File: config.mk
export PLATFORM = asap7
export DESIGN_NAME = spi_loader_flat
export DESIGN_NICKNAME = d
export VERILOG_FILES = /design/src/rtl/spi_loader_if.sv /design/src/rtl/spi_loader.sv /design/src/flat_wrapper.sv
export SDC_FILE = /design/constraint.sdc
export NUM_CORES = 1
export LEC_CHECK = 0
export ABC_AREA = 1
export ABC_CLOCK_PERIOD_IN_PS = 510
export BUFFER_PORTS_ARGS = -buffer_cell BUFx2_ASAP7_75t_R
export CAP_MARGIN = 25
export CELL_PAD_IN_SITES_DETAIL_PLACEMENT = 1
export CELL_PAD_IN_SITES_GLOBAL_PLACEMENT = 1
export CORE_MARGIN = 1
export CORE_UTILIZATION = 51
export CORNER = BC
export DETAILED_ROUTE_END_ITERATION = 7
export GPL_TIMING_DRIVEN = 0
export HOLD_SLACK_MARGIN = 15.0
export PLACE_DENSITY = 0.82
export SKIP_CTS_REPAIR_TIMING = 1
export SYNTH_ARGS = -nofsm -noshare
export SYNTH_HDL_FRONTEND = slang
export SYNTH_SLANG_ARGS = --single-unit
File: constraint.sdc
# times in ps, capacitances in fF
create_clock -name clk -period 510 [get_ports clk]
set_input_delay 127.5 -clock clk [delete_from_list [all_inputs] [get_ports clk]]
set_output_delay 127.5 -clock clk [all_outputs]
set_load 1 [all_outputs]
File: src/rtl/spi_loader_if.sv
// Write-port bundle from the serial loader into the core's instruction/data memories.
interface spi_loader_if #(
    parameter int unsigned ADDR_W = 4,
    parameter int unsigned DATA_W = 8
);
    logic              wr_en;
    logic              wr_sel;
    logic [ADDR_W-1:0] wr_addr;
    logic [DATA_W-1:0] wr_data;

    modport master (output wr_en, wr_sel, wr_addr, wr_data);
    modport slave  (input  wr_en, wr_sel, wr_addr, wr_data);
endinterface

File: src/rtl/spi_loader.sv
// Serial program/data loader: deserializes LSB-first frames into memory write strobes
// and hands the core run/halt status in run mode.
module spi_loader #(
    parameter int unsigned DATA_W      = 8,
    parameter int unsigned ADDR_W      = 4,
    parameter int unsigned SYNC_STAGES = 2
) (
    input  logic              clk,
    input  logic              rst,
    input  logic              sclk_in,
    input  logic              mosi_in,
    input  logic [1:0]        mode_in,
    input  logic              halt_in,
    spi_loader_if.master      wr,
    output logic              done_out,
    output logic              run_out,
    output logic              frame_err
);
    localparam int unsigned FRAME_LEN = ADDR_W + DATA_W + 1;
    localparam int unsigned CNT_W     = $clog2(FRAME_LEN + 1);

    localparam logic [1:0] IDLE   = 2'd0;
    localparam logic [1:0] SHIFT  = 2'd1;
    localparam logic [1:0] COMMIT = 2'd2;
    localparam logic [1:0] RUN    = 2'd3;

    localparam logic [1:0] MODE_IDLE = 2'b00;
    localparam logic [1:0] MODE_RUN  = 2'b11;

    logic [SYNC_STAGES-1:0]      sclk_sync;
    logic [SYNC_STAGES-1:0]      mosi_sync;
    logic [SYNC_STAGES-1:0][1:0] mode_sync;
    logic                        sclk_prev;
    logic                        sclk_s, mosi_s, sclk_rise;
    logic [1:0]                  mode_s;

    logic [1:0]           state, state_d;
    logic [1:0]           ld_mode, ld_mode_d;
    logic [CNT_W-1:0]     cnt, cnt_d;
    logic [FRAME_LEN-1:0] sr, sr_d;
    logic                 enter;

    logic              wr_en_d, wr_sel_d, frame_err_d, done_d, run_d;
    logic [ADDR_W-1:0] wr_addr_d;
    logic [DATA_W-1:0] wr_data_d;

    assign sclk_s    = sclk_sync[SYNC_STAGES-1];
    assign mosi_s    = mosi_sync[SYNC_STAGES-1];
    assign mode_s    = mode_sync[SYNC_STAGES-1];
    assign sclk_rise = sclk_s & ~sclk_prev;

    // Equal-depth synchronizers keep sclk, mosi and mode aligned to each other.
    always_ff @(posedge clk) begin
        if (rst) begin
            sclk_sync <= '0;
            mosi_sync <= '0;
            mode_sync <= '0;
            sclk_prev <= 1'b0;
        end else begin
            sclk_sync <= {sclk_sync[SYNC_STAGES-2:0], sclk_in};
            mosi_sync <= {mosi_sync[SYNC_STAGES-2:0], mosi_in};
            mode_sync <= {mode_sync[SYNC_STAGES-2:0], mode_in};
            sclk_prev <= sclk_s;
        end
    end

    always_ff @(posedge clk) begin
        if (rst) begin
            state      <= IDLE;
            ld_mode    <= MODE_IDLE;
            cnt        <= '0;
            sr         <= '0;
            wr.wr_en   <= 1'b0;
            wr.wr_sel  <= 1'b0;
            wr.wr_addr <= '0;
            wr.wr_data <= '0;
            frame_err  <= 1'b0;
            done_out   <= 1'b0;
            run_out    <= 1'b0;
        end else begin
            state      <= state_d;
            ld_mode    <= ld_mode_d;
            cnt        <= cnt_d;
            sr         <= sr_d;
            wr.wr_en   <= wr_en_d;
            wr.wr_sel  <= wr_sel_d;
            wr.wr_addr <= wr_addr_d;
            wr.wr_data <= wr_data_d;
            frame_err  <= frame_err_d;
            done_out   <= done_d;
            run_out    <= run_d;
        end
    end

    always_comb begin
        state_d     = state;
        ld_mode_d   = ld_mode;
        cnt_d       = cnt;
        sr_d        = sr;
        enter       = 1'b0;
        wr_en_d     = 1'b0;
        wr_sel_d    = wr.wr_sel;
        wr_addr_d   = wr.wr_addr;
        wr_data_d   = wr.wr_data;
        frame_err_d = 1'b0;
        done_d      = done_out;
        run_d       = 1'b0;

        case (state)
            IDLE: begin
                done_d = 1'b0;
                enter  = 1'b1;
            end
            SHIFT: begin
                if (mode_s != ld_mode) begin
                    // Partial frame is dropped silently; new mode handled as from IDLE.
                    done_d = 1'b0;
                    enter  = 1'b1;
                end else if (sclk_rise) begin
                    sr_d = {mosi_s, sr[FRAME_LEN-1:1]};
                    if (cnt == CNT_W'(FRAME_LEN - 1)) begin
                        // Outputs registered here so they are valid during COMMIT.
                        state_d     = COMMIT;
                        cnt_d       = CNT_W'(FRAME_LEN);
                        frame_err_d = mosi_s;
                        wr_en_d     = ~mosi_s;
                        if (!mosi_s) begin
                            wr_sel_d  = ld_mode[1];
                            wr_addr_d = sr_d[ADDR_W-1:0];
                            wr_data_d = sr_d[ADDR_W +: DATA_W];
                        end
                    end else begin
                        cnt_d = cnt + CNT_W'(1);
                    end
                end
            end
            COMMIT: begin
                cnt_d   = '0;
                state_d = SHIFT;
                if (wr.wr_en && (&wr.wr_addr))
                    done_d = 1'b1;
            end
            RUN: begin
                if (mode_s != MODE_RUN) begin
                    state_d = IDLE;
                    done_d  = 1'b0;
                end else begin
                    run_d  = 1'b1;
                    done_d = halt_in;
                end
            end
            default: state_d = IDLE;
        endcase

        if (enter) begin
            if (mode_s == MODE_RUN) begin
                state_d = RUN;
                run_d   = 1'b1;
                done_d  = halt_in;
            end else if (mode_s == MODE_IDLE) begin
                state_d = IDLE;
            end else begin
                state_d   = SHIFT;
                ld_mode_d = mode_s;
                cnt_d     = '0;
            end
        end
    end
endmodule

File: src/flat_wrapper.sv
// flat-port wrapper written by rule: the top's interface ports become plain ports
module spi_loader_flat 
#(
    parameter int unsigned DATA_W      = 8,
    parameter int unsigned ADDR_W      = 4,
    parameter int unsigned SYNC_STAGES = 2
)
  (clk, rst, sclk_in, mosi_in, mode_in, halt_in, done_out, run_out, frame_err, wr_wr_en, wr_wr_sel, wr_wr_addr, wr_wr_data);
  spi_loader_if #(.ADDR_W(ADDR_W), .DATA_W(DATA_W)) wr_i ();
  input  logic clk;
  input  logic rst;
  input  logic sclk_in;
  input  logic mosi_in;
  input  logic [1:0] mode_in;
  input  logic halt_in;
  output logic done_out;
  output logic run_out;
  output logic frame_err;
  output wire logic [$bits(wr_i.wr_en)-1:0] wr_wr_en;
  output wire logic [$bits(wr_i.wr_sel)-1:0] wr_wr_sel;
  output wire logic [$bits(wr_i.wr_addr)-1:0] wr_wr_addr;
  output wire logic [$bits(wr_i.wr_data)-1:0] wr_wr_data;
  assign wr_wr_en = wr_i.wr_en;
  assign wr_wr_sel = wr_i.wr_sel;
  assign wr_wr_addr = wr_i.wr_addr;
  assign wr_wr_data = wr_i.wr_data;
  spi_loader #(.DATA_W(DATA_W), .ADDR_W(ADDR_W), .SYNC_STAGES(SYNC_STAGES)) u_core (.clk(clk), .rst(rst), .sclk_in(sclk_in), .mosi_in(mosi_in), .mode_in(mode_in), .halt_in(halt_in), .wr(wr_i), .done_out(done_out), .run_out(run_out), .frame_err(frame_err));
endmodule
# After elaboration in Yosys (flattened, before gate mapping)

Index checks and enable logic that the tools add are counted.

Eq/ne operators: 11
Reductions and logical operators: 10
Add/subtract/negate cells: 1
Multiplexer cells: 27
Bitwise gates (word level): 9

Operators by type and width:

| kind                  | count |
|---|---|
| $mux W4               | 6 |
| $mux W2               | 6 |
| $mux W1               | 11 |
| $reduce_and A5 Y1     | 2 |
| $ne A3 B1 Y1 const B  | 3 |
| $not A1 Y1            | 8 |
| $pmux W4 S2           | 1 |
| $eq A2 B2 Y1 const B  | 3 |
| $pmux W2 S3           | 1 |
| $reduce_and A3 Y1     | 2 |
| $reduce_or A5 Y1      | 1 |
| $add A4 B1 Y4 const B | 1 |
| $eq A4 B4 Y1 const B  | 1 |
| $logic_not A2 Y1      | 2 |
| $pmux W1 S4           | 1 |
| $reduce_and A4 Y1     | 1 |
| $reduce_bool A4 Y1    | 1 |
| $ne A3 B2 Y1 const B  | 1 |
| $eq A2 B1 Y1 const B  | 1 |
| $ne A2 B2 Y1          | 1 |
| $ne A2 B2 Y1 const B  | 1 |
| $pmux W1 S2           | 1 |
| $and A1 B1 Y1         | 1 |
| $logic_and A1 B1 Y1   | 1 |

Input bits: 7
Register bits after elaboration: 47

# Logic depth before layout (Yosys ltp)

Gate-level depths: netlist (run 1).

Depth after elaboration: 8
Depth in mapped cells: 8
Depth with buffers taken out: 8

# Worst setup path before layout (run 1)

No wires, ideal clock.

Path kind: input-to-reg
From: in rst
To: reg u_core.cnt[0]
Data arrival time: 204.8 ps
Required time: 494.6 ps
Slack: 289.8 ps
Path buffers: 2
Stages on the path: 5
Path through: BUFx2 -> INVx1 -> BUFx2 -> OAI21x1 -> NOR2x1

RTL lines:

| what                 | RTL line           | RTL |
|---|---|---|
| from (decl)          | flat_wrapper.sv:11 | `input logic rst;` |
| to (signal assigned) | spi_loader.sv:83   | `cnt <= cnt_d;` |
| to (decl)            | spi_loader.sv:39   | `logic [CNT_W-1:0] cnt, cnt_d;` |

# Final worst setup path (run 1)

From: reg u_core.wr.wr_addr[0] (netlist name)
To: out wr_wr_addr[0]

RTL lines:

| what      | RTL line           | RTL |
|---|---|---|
| to (decl) | flat_wrapper.sv:21 | `output wire logic [$bits(wr_i.wr_addr)-1:0] wr_wr_addr;` |

No word-level cell between the ends.

==> results of run 1 <==
-- report_power, final --
group	switching [mW]	leakage (nW)	internal, mW
clock	0.0462	0.402	0.0204
sequential	0.00268	7.55	0.139
combinational	0.0213	13.0	0.0110
-- final cells by class --
cell class,count,area [um2]
plain buffers,14,1.52
clock buffers,6,0.481
clock inverters,2,0.146
fillers,467,25.6
inverters,47,2.13
multi-input cells,136,16.0
flip-flops and latches,46,13.4
well taps,58,1.69
repair buffers,22,1.60
-- layout by cell type, fill, tap and decap left out, drive strengths merged --
| master | Yosys | routed |
|---|---|---|
| NAND3 | 15 | 15 |
| OAI21 | 7 | 7 |
| OR4 | 1 | 1 |
| AO21 | 17 | 17 |
| XOR2 | 1 | 1 |
| DFFHQN | 46 | 46 |
| OAI22 | 1 | 1 |
| AND2 | 7 | 7 |
| INV | 47 | 49 |
| AND3 | 3 | 3 |
| AND4 | 2 | 2 |
| BUF | 14 | 42 |
| NAND2 | 9 | 9 |
| AOI22 | 2 | 2 |
| AOI21 | 18 | 18 |
| XNOR2 | 2 | 2 |
| OA21 | 1 | 1 |
| AOI211 | 13 | 13 |
| NOR2 | 35 | 35 |
| NOR3 | 2 | 2 |
-- worst max-delay path: stages, from the launching register on --
cell and delay (ps):
DFFHQNx1 47, INVx1 9, BUFx2 14
-- kinds of logic after synthesis --
logic type	Yosys count	synth area share (%)
XOR/XNOR	3	1.54
AO/OA/AOI/OAI	59	21.8
buffers and inverters	61	11.0
flip-flops	46	40.5
AND/OR/NAND/NOR	74	25.1
-- state kept, by name, summed over array words and instances (netlist names) --
| name | flops |
|---|---|
| u_core.done_out | 1 |
| u_core.frame_err | 1 |
| u_core.sr | 12 |
| u_core.cnt | 4 |
| u_core.ld_mode | 2 |
| u_core.mode_sync | 2 |
| u_core.wr.wr_addr | 4 |
| u_core.mosi_sync | 2 |
| u_core.wr.wr_en | 1 |
| u_core.sclk_sync | 2 |
| u_core.wr.wr_sel | 1 |
| u_core.wr.wr_data | 8 |
| u_core.mode_s | 2 |
| u_core.state | 2 |
| u_core.run_out | 1 |
| u_core.sclk_prev | 1 |
-- metrics by stage --
stage,cell area (um2),setup WS [ps],power [mW],hold WS (ps),util [%]
6_report,37.0,271,0.241,34.4,59.1
5_1_grt,37.0,266,0.247,36.0,59.1
4_1_cts,37.0,270,0.242,34.9,59.1
3_5_place_dp,36.4,277,0.180,33.3,58.1
3_3_place_gp,36.4,277,0.179,32.9,58.1
2_1_floorplan,33.1,290,0.176,32.8,-
-- layer usage --
metal	vias to the layer above	GRT usage, %	share of wire [%]
M1	823	-	-
M2	1058	15.9	47
M3	45	12.5	45
M4	15	1.80	5.2
M5	0	2.17	2.4
M6	0	0	0
M7	-	0	0
-- final timing paths --
kind                                      startpoint               end  slack (ps)  depth (start not counted)
worst max register to register      u_core.mode_s[0]  u_core.wr.wr_sel         320                          6
worst min-delay path             u_core.mode_sync[0]  u_core.mode_s[0]          34                          1
worst min register to register   u_core.mode_sync[0]  u_core.mode_s[0]          34                          1
worst max-delay path            u_core.wr.wr_addr[0]     wr_wr_addr[0]         271                          2
==> results.py, run 1 <==
metrics = {
    "finish": {
        "final_nets": 279,
        "area_growth_pct": 11.9,
        "final_cell_count_no_fill": 331,
        "diodes": 0,
        "drive_above_1_share_pct": 23.8,
    },
    "global_routing": {
        "grt_max_degree": 15,
        "grt_use_total_pct": 6.64,
        "grt_pass1_wl_um": 856,
        "grt_overflow_total": 0,
        "grt_pass1_vias": 1921,
    },
    "worst_setup_path": {
        "critical_path_class": "flop to output pin",
        "crit_required_ps": 383,
        "crit_fanout": 3,
        "end_kind": "output pin",
        "cp.arrival_ps": 112,
        "cp-start-kind": "flop",
    },
    "timing": {
        "min_period_ps": 239,
        "post-route-period-util_pct": 46.9,
        "relSlewSlack_pct": 84.4,
        "rsz0062_at_grt": "false",
        "setup_tns_ps": 0,
        "tightest_slew_ps": 49.9,
        "fmax_ghz": 4.18,
        "hold_viol_final": 0,
        "finalSetupViolations": 0,
        "drv_slew": 0,
        "skew_ps": 4.43,
    },
    "detailed_routing": {
        "route.vias.total": 1941,
        "first_pass_iters": 2,
        "m4_length_um": 26,
        "wl_m2_um": 237,
        "wire_per_inst_um": 1.51,
        "via_per_inst": 5.86,
        "post-route-drc-count": 0,
        "drt_iter0_drc": 6,
        "detail-route-antenna-nets": 0,
        "wl_um": 500,
        "m3_length_um": 223,
    },
    "clocking": {
        "cts_buffers": 5,
        "insertion_delay_ps": 42,
        "root_buffer": "BUFx2",
        "cts.sink_count": 46,
        "htree_num_levels": 2,
        "cts_buffer_depth": 2,
        "path_clk_slew_ps": 33,
        "tritoncts": "done",
    },
    "floorplanning": {
        "io_pins": 24,
        "die_w_um": 10.1,
        "rows": 29,
        "start_util_pct": 52.9,
        "core-area_um2": 62.6,
        "dieArea_um2": 101,
        "chipHeight_um": 10.1,
    },
    "yosys": {
        "ys_seq_area_share_pct": 40.5,
        "synthTopCellsByArea": "DFFHQNx1, NOR2x1, AOI211x1",
        "synthCells": 243,
        "synth_area_um2": 33.1,
        "avgSynthCellArea_um2": 0.136,
        "yosysMostFrequentCell": "DFFHQNx1",
        "yosysTopAreaCellShare_pct": 40.5,
        "yosysTopAreaCell": "DFFHQNx1",
        "synth_fp_nets": 250,
        "yosys_warnings": 1,
        "synth-main-ff-cell": "DFFHQNx1",
        "synth_common_cells": "DFFHQNx1, INVx1, NOR2x1",
        "async_reset_ff_share_pct": 0,
        "yosysUniqueCellTypes": 28,
        "synth-seq-cells": 46,
    },
    "power_and_ir_drop": {
        "powerDensity_nw_per_um2": 6500,
        "leakagePower_nw": 21.0,
        "ir_drop_v": 0.00130,
    },
    "placed_design": {
        "io_buffers": 22,
        "dpl.hpwl_um": 393,
        "place_inst": 323,
        "gp_congestion": 0.526,
    },
    "worst_hold_path": {
        "hp-class": "flop to flop",
    },
    "flow_run": {
        "cap_violations": 0,
    },
    "run_status": {
        "status": "finished, final reports clean",
    },
}
Power figures use the tool's default switching activity.
==> run 2: changes to the inputs <==
--- a/config.mk
+++ b/config.mk
@@ -5,19 +5,19 @@
 export SDC_FILE = /design/constraint.sdc
 export NUM_CORES = 1
 export LEC_CHECK = 0
-export ABC_AREA = 1
-export ABC_CLOCK_PERIOD_IN_PS = 510
+export ABC_AREA = 0
+export ABC_CLOCK_PERIOD_IN_PS = 250
 export BUFFER_PORTS_ARGS = -buffer_cell BUFx2_ASAP7_75t_R
 export CAP_MARGIN = 25
 export CELL_PAD_IN_SITES_DETAIL_PLACEMENT = 1
 export CELL_PAD_IN_SITES_GLOBAL_PLACEMENT = 1
 export CORE_MARGIN = 1
-export CORE_UTILIZATION = 51
+export CORE_UTILIZATION = 47
 export CORNER = BC
 export DETAILED_ROUTE_END_ITERATION = 7
 export GPL_TIMING_DRIVEN = 0
 export HOLD_SLACK_MARGIN = 15.0
-export PLACE_DENSITY = 0.82
+export PLACE_DENSITY = 0.76
 export SKIP_CTS_REPAIR_TIMING = 1
 export SYNTH_ARGS = -nofsm -noshare
 export SYNTH_HDL_FRONTEND = slang
==> constraint.sdc (replaced) <==
# times in ps, capacitances in fF
create_clock -name clk -period 250 [get_ports clk]
set_input_delay 62.5 -clock clk [delete_from_list [all_inputs] [get_ports clk]]
set_output_delay 62.5 -clock clk [all_outputs]
set_load 1 [all_outputs]
==> results.py, run 2 <==
metrics = {
    "run_status": {
        "status": "finished, final reports clean",
    },
    "yosys": {
        "synth_fp_nets": 228,
        "synth_area_um2": 30.8,
        "synth-main-ff-cell": "DFFHQNx1",
        "yosysMostFrequentCell": "DFFHQNx1",
        "avgSynthCellArea_um2": 0.140,
        "yosysTopAreaCell": "DFFHQNx1",
        "yosysTopAreaCellShare_pct": 43.5,
        "yosysUniqueCellTypes": 28,
        "yosys_warnings": 1,
        "synthTopCellsByArea": "DFFHQNx1, AOI211x1, OR5x1",
        "synthCells": 221,
        "synth-seq-cells": 46,
        "async_reset_ff_share_pct": 0,
        "ys_seq_area_share_pct": 43.5,
        "synth_common_cells": "DFFHQNx1, INVx1, OR5x1",
    },
    "finish": {
        "drive_above_1_share_pct": 35.1,
        "largest_reg_flops": 12,
        "mostFrequentLayoutCell": "DFFHQNx1",
        "regMostFlops": "u_core.sr",
        "area_growth_pct": 12.6,
        "diodes": 0,
        "mostFrequentLayoutCells": "DFFHQNx1, BUFx2, INVx1",
        "final_cell_area_um2": 34.7,
        "final_nets": 258,
        "reg_top3": "u_core.sr (12), u_core.wr.wr_data (8)",
    },
    "placed_design": {
        "post_dp_cell_area_um2": 34.2,
        "io_buffers": 23,
        "gp_congestion": 0.521,
        "dpl.hpwl_um": 403,
    },
    "timing": {
        "setup_tns_ps": 0,
        "relSlewSlack_pct": 81.4,
        "fmax_ghz": 4.96,
        "tightest_slew_ps": 59.5,
        "min_period_ps": 202,
        "finalSetupViolations": 0,
        "rsz0062_at_grt": "false",
        "skew_ps": 3.70,
        "drv_slew": 0,
        "post-route-period-util_pct": 80.7,
        "hold_viol_final": 0,
    },
    "worst_hold_path": {
        "hp-class": "primary input to flop",
        "hold_path_startpoint": "mosi_in",
        "hold_depth": 2,
        "whs_endpoint": "u_core.mosi_sync[0]",
    },
    "clocking": {
        "cts.sink_count": 46,
        "cts_buffer_depth": 2,
        "root_buffer": "BUFx2",
        "tritoncts": "done",
        "insertion_delay_ps": 40,
        "htree_num_levels": 2,
        "path_clk_slew_ps": 28,
        "cts_buffers": 5,
    },
    "worst_setup_path": {
        "reg2regPathDepth": 5,
        "cp-start-kind": "flop",
        "reg2reg_from": "u_core.cnt[0]",
        "critical_path_class": "flop to flop",
        "r2r_slack_ps": 48,
        "crit_required_ps": 281,
        "crit_fanout": 10,
        "rr_endpoint": "u_core.wr.wr_addr[3]",
        "end_kind": "flop",
        "cp.arrival_ps": 232,
    },
    "global_routing": {
        "grt_overflow_total": 0,
        "grt_max_degree": 13,
        "grt_pass1_wl_um": 866,
        "grt_use_total_pct": 6.74,
        "grt_pass1_vias": 1882,
    },
    "power_and_ir_drop": {
        "p_int_mw": 0.341,
        "powerDensity_nw_per_um2": 13200,
        "swShare_pct": 25.8,
        "power.share.clock_pct": 26.4,
        "leakagePower_nw": 20.9,
        "p_comb_share_pct": 11.0,
        "total_power_mw": 0.460,
        "ir_drop_v": 0.00225,
        "switchingPower_mw": 0.119,
        "seqPwrFrac_pct": 62.5,
    },
    "floorplanning": {
        "die_w_um": 10.1,
        "chipHeight_um": 10.1,
        "start_util_pct": 48.9,
        "rows": 29,
        "io_pins": 24,
        "dieArea_um2": 102,
        "core-area_um2": 63.0,
    },
    "flow_run": {
        "cap_violations": 0,
    },
    "detailed_routing": {
        "drt_iter0_drc": 39,
        "m3_length_um": 240,
        "route.vias.total": 2013,
        "post-route-drc-count": 0,
        "via_per_inst": 6.51,
        "m4_length_um": 37,
        "first_pass_iters": 2,
        "wl_m2_um": 251,
        "wl_um": 541,
        "wire_per_inst_um": 1.75,
        "detail-route-antenna-nets": 0,
    },
}
[run 2: changes by cell type after synthesis, moves of 7 or more]
cell | before | now
OA21x2 | 1 | 8
INVx1 | 43 | 33
OR2x2 | 0 | 13
OR5x1 | 0 | 17
AOI21x1 | 18 | 2
NOR2x1 | 30 | 6
NAND3x1 | 14 | 0
AO21x1 | 17 | 4
AND3x1 | 3 | 12
OAI21x1 | 7 | 15
[run 2: final cells by class]
class / instances / area, um2
plain buffers: 17 / 1.56
clock buffers: 7 / 0.510
fillers: 453 / 28.3
inverters: 33 / 1.44
multi-input cells: 125 / 14.4
flip-flops and latches: 46 / 13.4
well taps: 58 / 1.69
repair buffers: 23 / 1.68
[run 2: worst max path at each step]
stage | from | endpoint | slack [ps]
after floorplan | u_core.cnt[0] | u_core.wr.wr_sel | 62
after global placement | u_core.cnt[0] | u_core.wr.wr_data[2] | 50
after detailed placement | u_core.cnt[0] | u_core.wr.wr_data[2] | 50
after CTS | u_core.cnt[0] | u_core.wr.wr_addr[2] | 49
after global routing | u_core.cnt[0] | u_core.wr.wr_data[2] | 41
final | u_core.cnt[0] | u_core.wr.wr_addr[3] | 48
[run 2: kinds of logic (layout without fill, tap and decap cells)]
family	Yosys count	after routing	share of synthesized area (%)
AOI/OAI and AO/OA	48	48	20.6
buffers and inverters	50	80	9.74
and+or+nand+nor	72	72	23.6
DFF	46	46	43.5
xor gates and xnor gates	5	5	2.60
[run 2: metal layers]
layer  up-vias  global-route usage (%)  share of wire [%]
M5           0                    1.82                2.0
M3          59                    12.2                 44
M4          13                    2.43                6.8
M7           -                       0                  0
M1         828                       -                  -
M6           0                       0                  0
M2        1113                    16.6                 46
[run 2: power by group through the flow]
stage / logic [mW] / registers [mW] / clock network (mW)
final: 0.0508 / 0.288 / 0.122
after global routing: 0.0532 / 0.288 / 0.130
after CTS: 0.0508 / 0.288 / 0.123
after detailed placement: 0.0507 / 0.299 / 0
after global placement: 0.0507 / 0.299 / 0
after floorplan: 0.0432 / 0.298 / 0
[run 2: per-stage QoR]
stage          std cells  util (%)  hold WS [ps]  worst slack, ps
2_1_floorplan        221         -          32.8             61.7
6_report             309      55.1          31.1             48.2
3_3_place_gp         302      54.3          33.1             50.3
3_5_place_dp         302      54.3          33.4             50.4
4_1_cts              309      55.1          30.4             49.0
5_1_grt              309      55.1          28.7             41.4
[run 2: critical path, stage by stage (launching register included)]
cell      delay (ps)
DFFHQNx1          54
INVx1             19
OR5x1             45
BUFx2             28
OR5x1             38
OAI21x1            7
==> run 3: changes to the inputs <==
--- a/config.mk
+++ b/config.mk
@@ -6,7 +6,7 @@
 export NUM_CORES = 1
 export LEC_CHECK = 0
 export ABC_AREA = 0
-export ABC_CLOCK_PERIOD_IN_PS = 250
+export ABC_CLOCK_PERIOD_IN_PS = 192
 export BUFFER_PORTS_ARGS = -buffer_cell BUFx2_ASAP7_75t_R
 export CAP_MARGIN = 25
 export CELL_PAD_IN_SITES_DETAIL_PLACEMENT = 1
==> constraint.sdc (replaced) <==
# times in ps, capacitances in fF
create_clock -name clk -period 192 [get_ports clk]
set_input_delay 48 -clock clk [delete_from_list [all_inputs] [get_ports clk]]
set_output_delay 48 -clock clk [all_outputs]
set_load 1 [all_outputs]
==> results.py, run 3 (synthesis results as in run 2) <==
metrics = {
    "power_and_ir_drop": {
        "ir_drop_v": 0.00307,
        "seqPwrFrac_pct": 61.8,
        "total_power_mw": 0.606,
        "p_comb_share_pct": 12.1,
        "swShare_pct": 25.7,
        "powerDensity_nw_per_um2": 17000,
        "leakagePower_nw": 22.3,
        "switchingPower_mw": 0.156,
        "p_int_mw": 0.450,
        "power.share.clock_pct": 26.1,
    },
    "worst_setup_path": {
        "worstSetupStartpoint": "u_core.mode_s[0]",
        "reg2regPathDepth": 5,
        "cp-start-kind": "flop",
        "cp.arrival_ps": 223,
        "end_kind": "flop",
        "rr_endpoint": "u_core.wr.wr_addr[3]",
        "r2r_slack_ps": -0.09,
        "crit_required_ps": 222,
        "critPathCapture": "u_core.wr.wr_addr[3]",
        "crit_fanout": 10,
        "reg2reg_from": "u_core.mode_s[0]",
        "critical_path_class": "flop to flop",
    },
    "detailed_routing": {
        "post-route-drc-count": 0,
        "first_pass_iters": 4,
        "via_per_inst": 6.41,
        "drt_iter0_drc": 33,
        "wl_um": 547,
        "wire_per_inst_um": 1.71,
        "detail-route-antenna-nets": 0,
        "route.vias.total": 2050,
    },
    "clocking": {
        "tritoncts": "done",
        "root_buffer": "BUFx2",
        "cts_buffer_depth": 2,
        "insertion_delay_ps": 40,
        "path_clk_slew_ps": 28,
        "htree_num_levels": 2,
        "cts_buffers": 5,
        "cts.sink_count": 46,
    },
    "placed_design": {
        "post-place-ws_ps": -7.61,
        "gp_congestion": 0.521,
        "io_buffers": 23,
        "dpl.hpwl_um": 403,
        "post_dp_cell_area_um2": 34.2,
    },
    "worst_hold_path": {
        "hp-class": "primary input to flop",
    },
    "run_status": {
        "violations": "negative setup slack",
        "status": "finished, violations left",
    },
    "finish": {
        "fillers": 460,
        "final_cell_area_um2": 35.8,
        "reg_top3": "u_core.sr (12), u_core.wr.wr_data (8)",
        "multi_input_area_um2": 14.4,
        "regMostFlops": "u_core.sr",
        "drive_above_1_share_pct": 39.3,
        "mostFrequentLayoutCells": "BUFx2, DFFHQNx1, INVx1",
        "seq_area_um2": 13.5,
        "diodes": 0,
        "largest_reg_flops": 12,
        "final_nets": 269,
        "mostFrequentLayoutCell": "BUFx2",
        "area_growth_pct": 15.9,
    },
    "global_routing": {
        "grt_use_total_pct": 6.74,
        "grt_pass1_vias": 1882,
        "grt_overflow_total": 0,
        "grt_pass1_wl_um": 866,
        "grt_max_degree": 13,
    },
    "timing": {
        "tightest_slew_ps": 59.2,
        "fmax_ghz": 5.21,
        "rsz0062_at_grt": "true",
        "relSlewSlack_pct": 81.5,
        "hold_viol_final": 0,
        "finalSetupViolations": 1,
        "skew_ps": 3.14,
        "min_period_ps": 192,
        "setup_tns_ps": -0.0857,
        "setup_ws_ps": -0.0857,
        "post-route-period-util_pct": 100,
        "drv_slew": 0,
    },
    "floorplanning": {
        "core-area_um2": 63.0,
        "die_w_um": 10.1,
        "chipHeight_um": 10.1,
        "start_util_pct": 48.9,
        "dieArea_um2": 102,
        "rows": 29,
        "io_pins": 24,
    },
    "flow_run": {
        "cap_violations": 0,
    },
}
## run 3: final cells by class
cell class | count | area share, %
tap | 58 | 4.73
multi-input combinational | 125 | 40.3
clock buffer | 7 | 1.43
timing repair buffer | 34 | 7.22
inverter | 33 | 4.08
buffer | 17 | 4.57
sequential | 46 | 37.6
## run 3: worst min path at each step
stage	slack [ps]	end	startpoint	cells past startpoint
floorplan	33	u_core.mode_s[0]	u_core.mode_sync[0]	1
global placement	33	u_core.mosi_sync[1]	u_core.mosi_sync[0]	1
detailed placement	33	u_core.mode_s[1]	u_core.mode_sync[1]	1
CTS	16	u_core.mosi_sync[0]	mosi_in	2
global route	22	u_core.done_out	halt_in	2
finish	22	u_core.done_out	halt_in	2
## run 3: layer usage
layer / global-route usage (%) / wire (um) / up-vias / share of wire [%]
M2: 16.6 / 256 / 1128 / 47
M1: - / - / 850 / -
M3: 12.2 / 244 / 60 / 45
M5: 1.82 / 10 / 0 / 1.8
M6: 0 / 0 / 0 / 0
M7: 0 / 0 / - / 0
M4: 2.43 / 36 / 12 / 6.6
## run 3: worst max-delay path, cell delays in order, from the launching register on
cell and delay (ps):
DFFHQNx2 54, XOR2x2 24, OR4x2 40, BUFx6f 20, OR5x1 35, OAI21x1 7
## run 3: power by group through the flow
| stage | Sequential (mW) | Combinational (mW) | Clock [mW] |
|---|---|---|---|
| final | 0.375 | 0.0734 | 0.158 |
| after CTS | 0.375 | 0.0662 | 0.161 |
| after global routing | 0.375 | 0.0768 | 0.169 |
| after detailed placement | 0.389 | 0.0660 | 0 |
| after floorplan | 0.388 | 0.0562 | 0 |
| after global placement | 0.389 | 0.0660 | 0 |
## run 3: per-stage QoR
stage | util (%) | hold slack (ps) | instances
2_1_floorplan | - | 32.8 | 221
3_3_place_gp | 54.3 | 33.1 | 302
3_5_place_dp | 54.3 | 33.4 | 302
4_1_cts | 55.1 | 15.9 | 309
5_1_grt | 56.7 | 21.8 | 320
6_report | 56.7 | 22.5 | 320
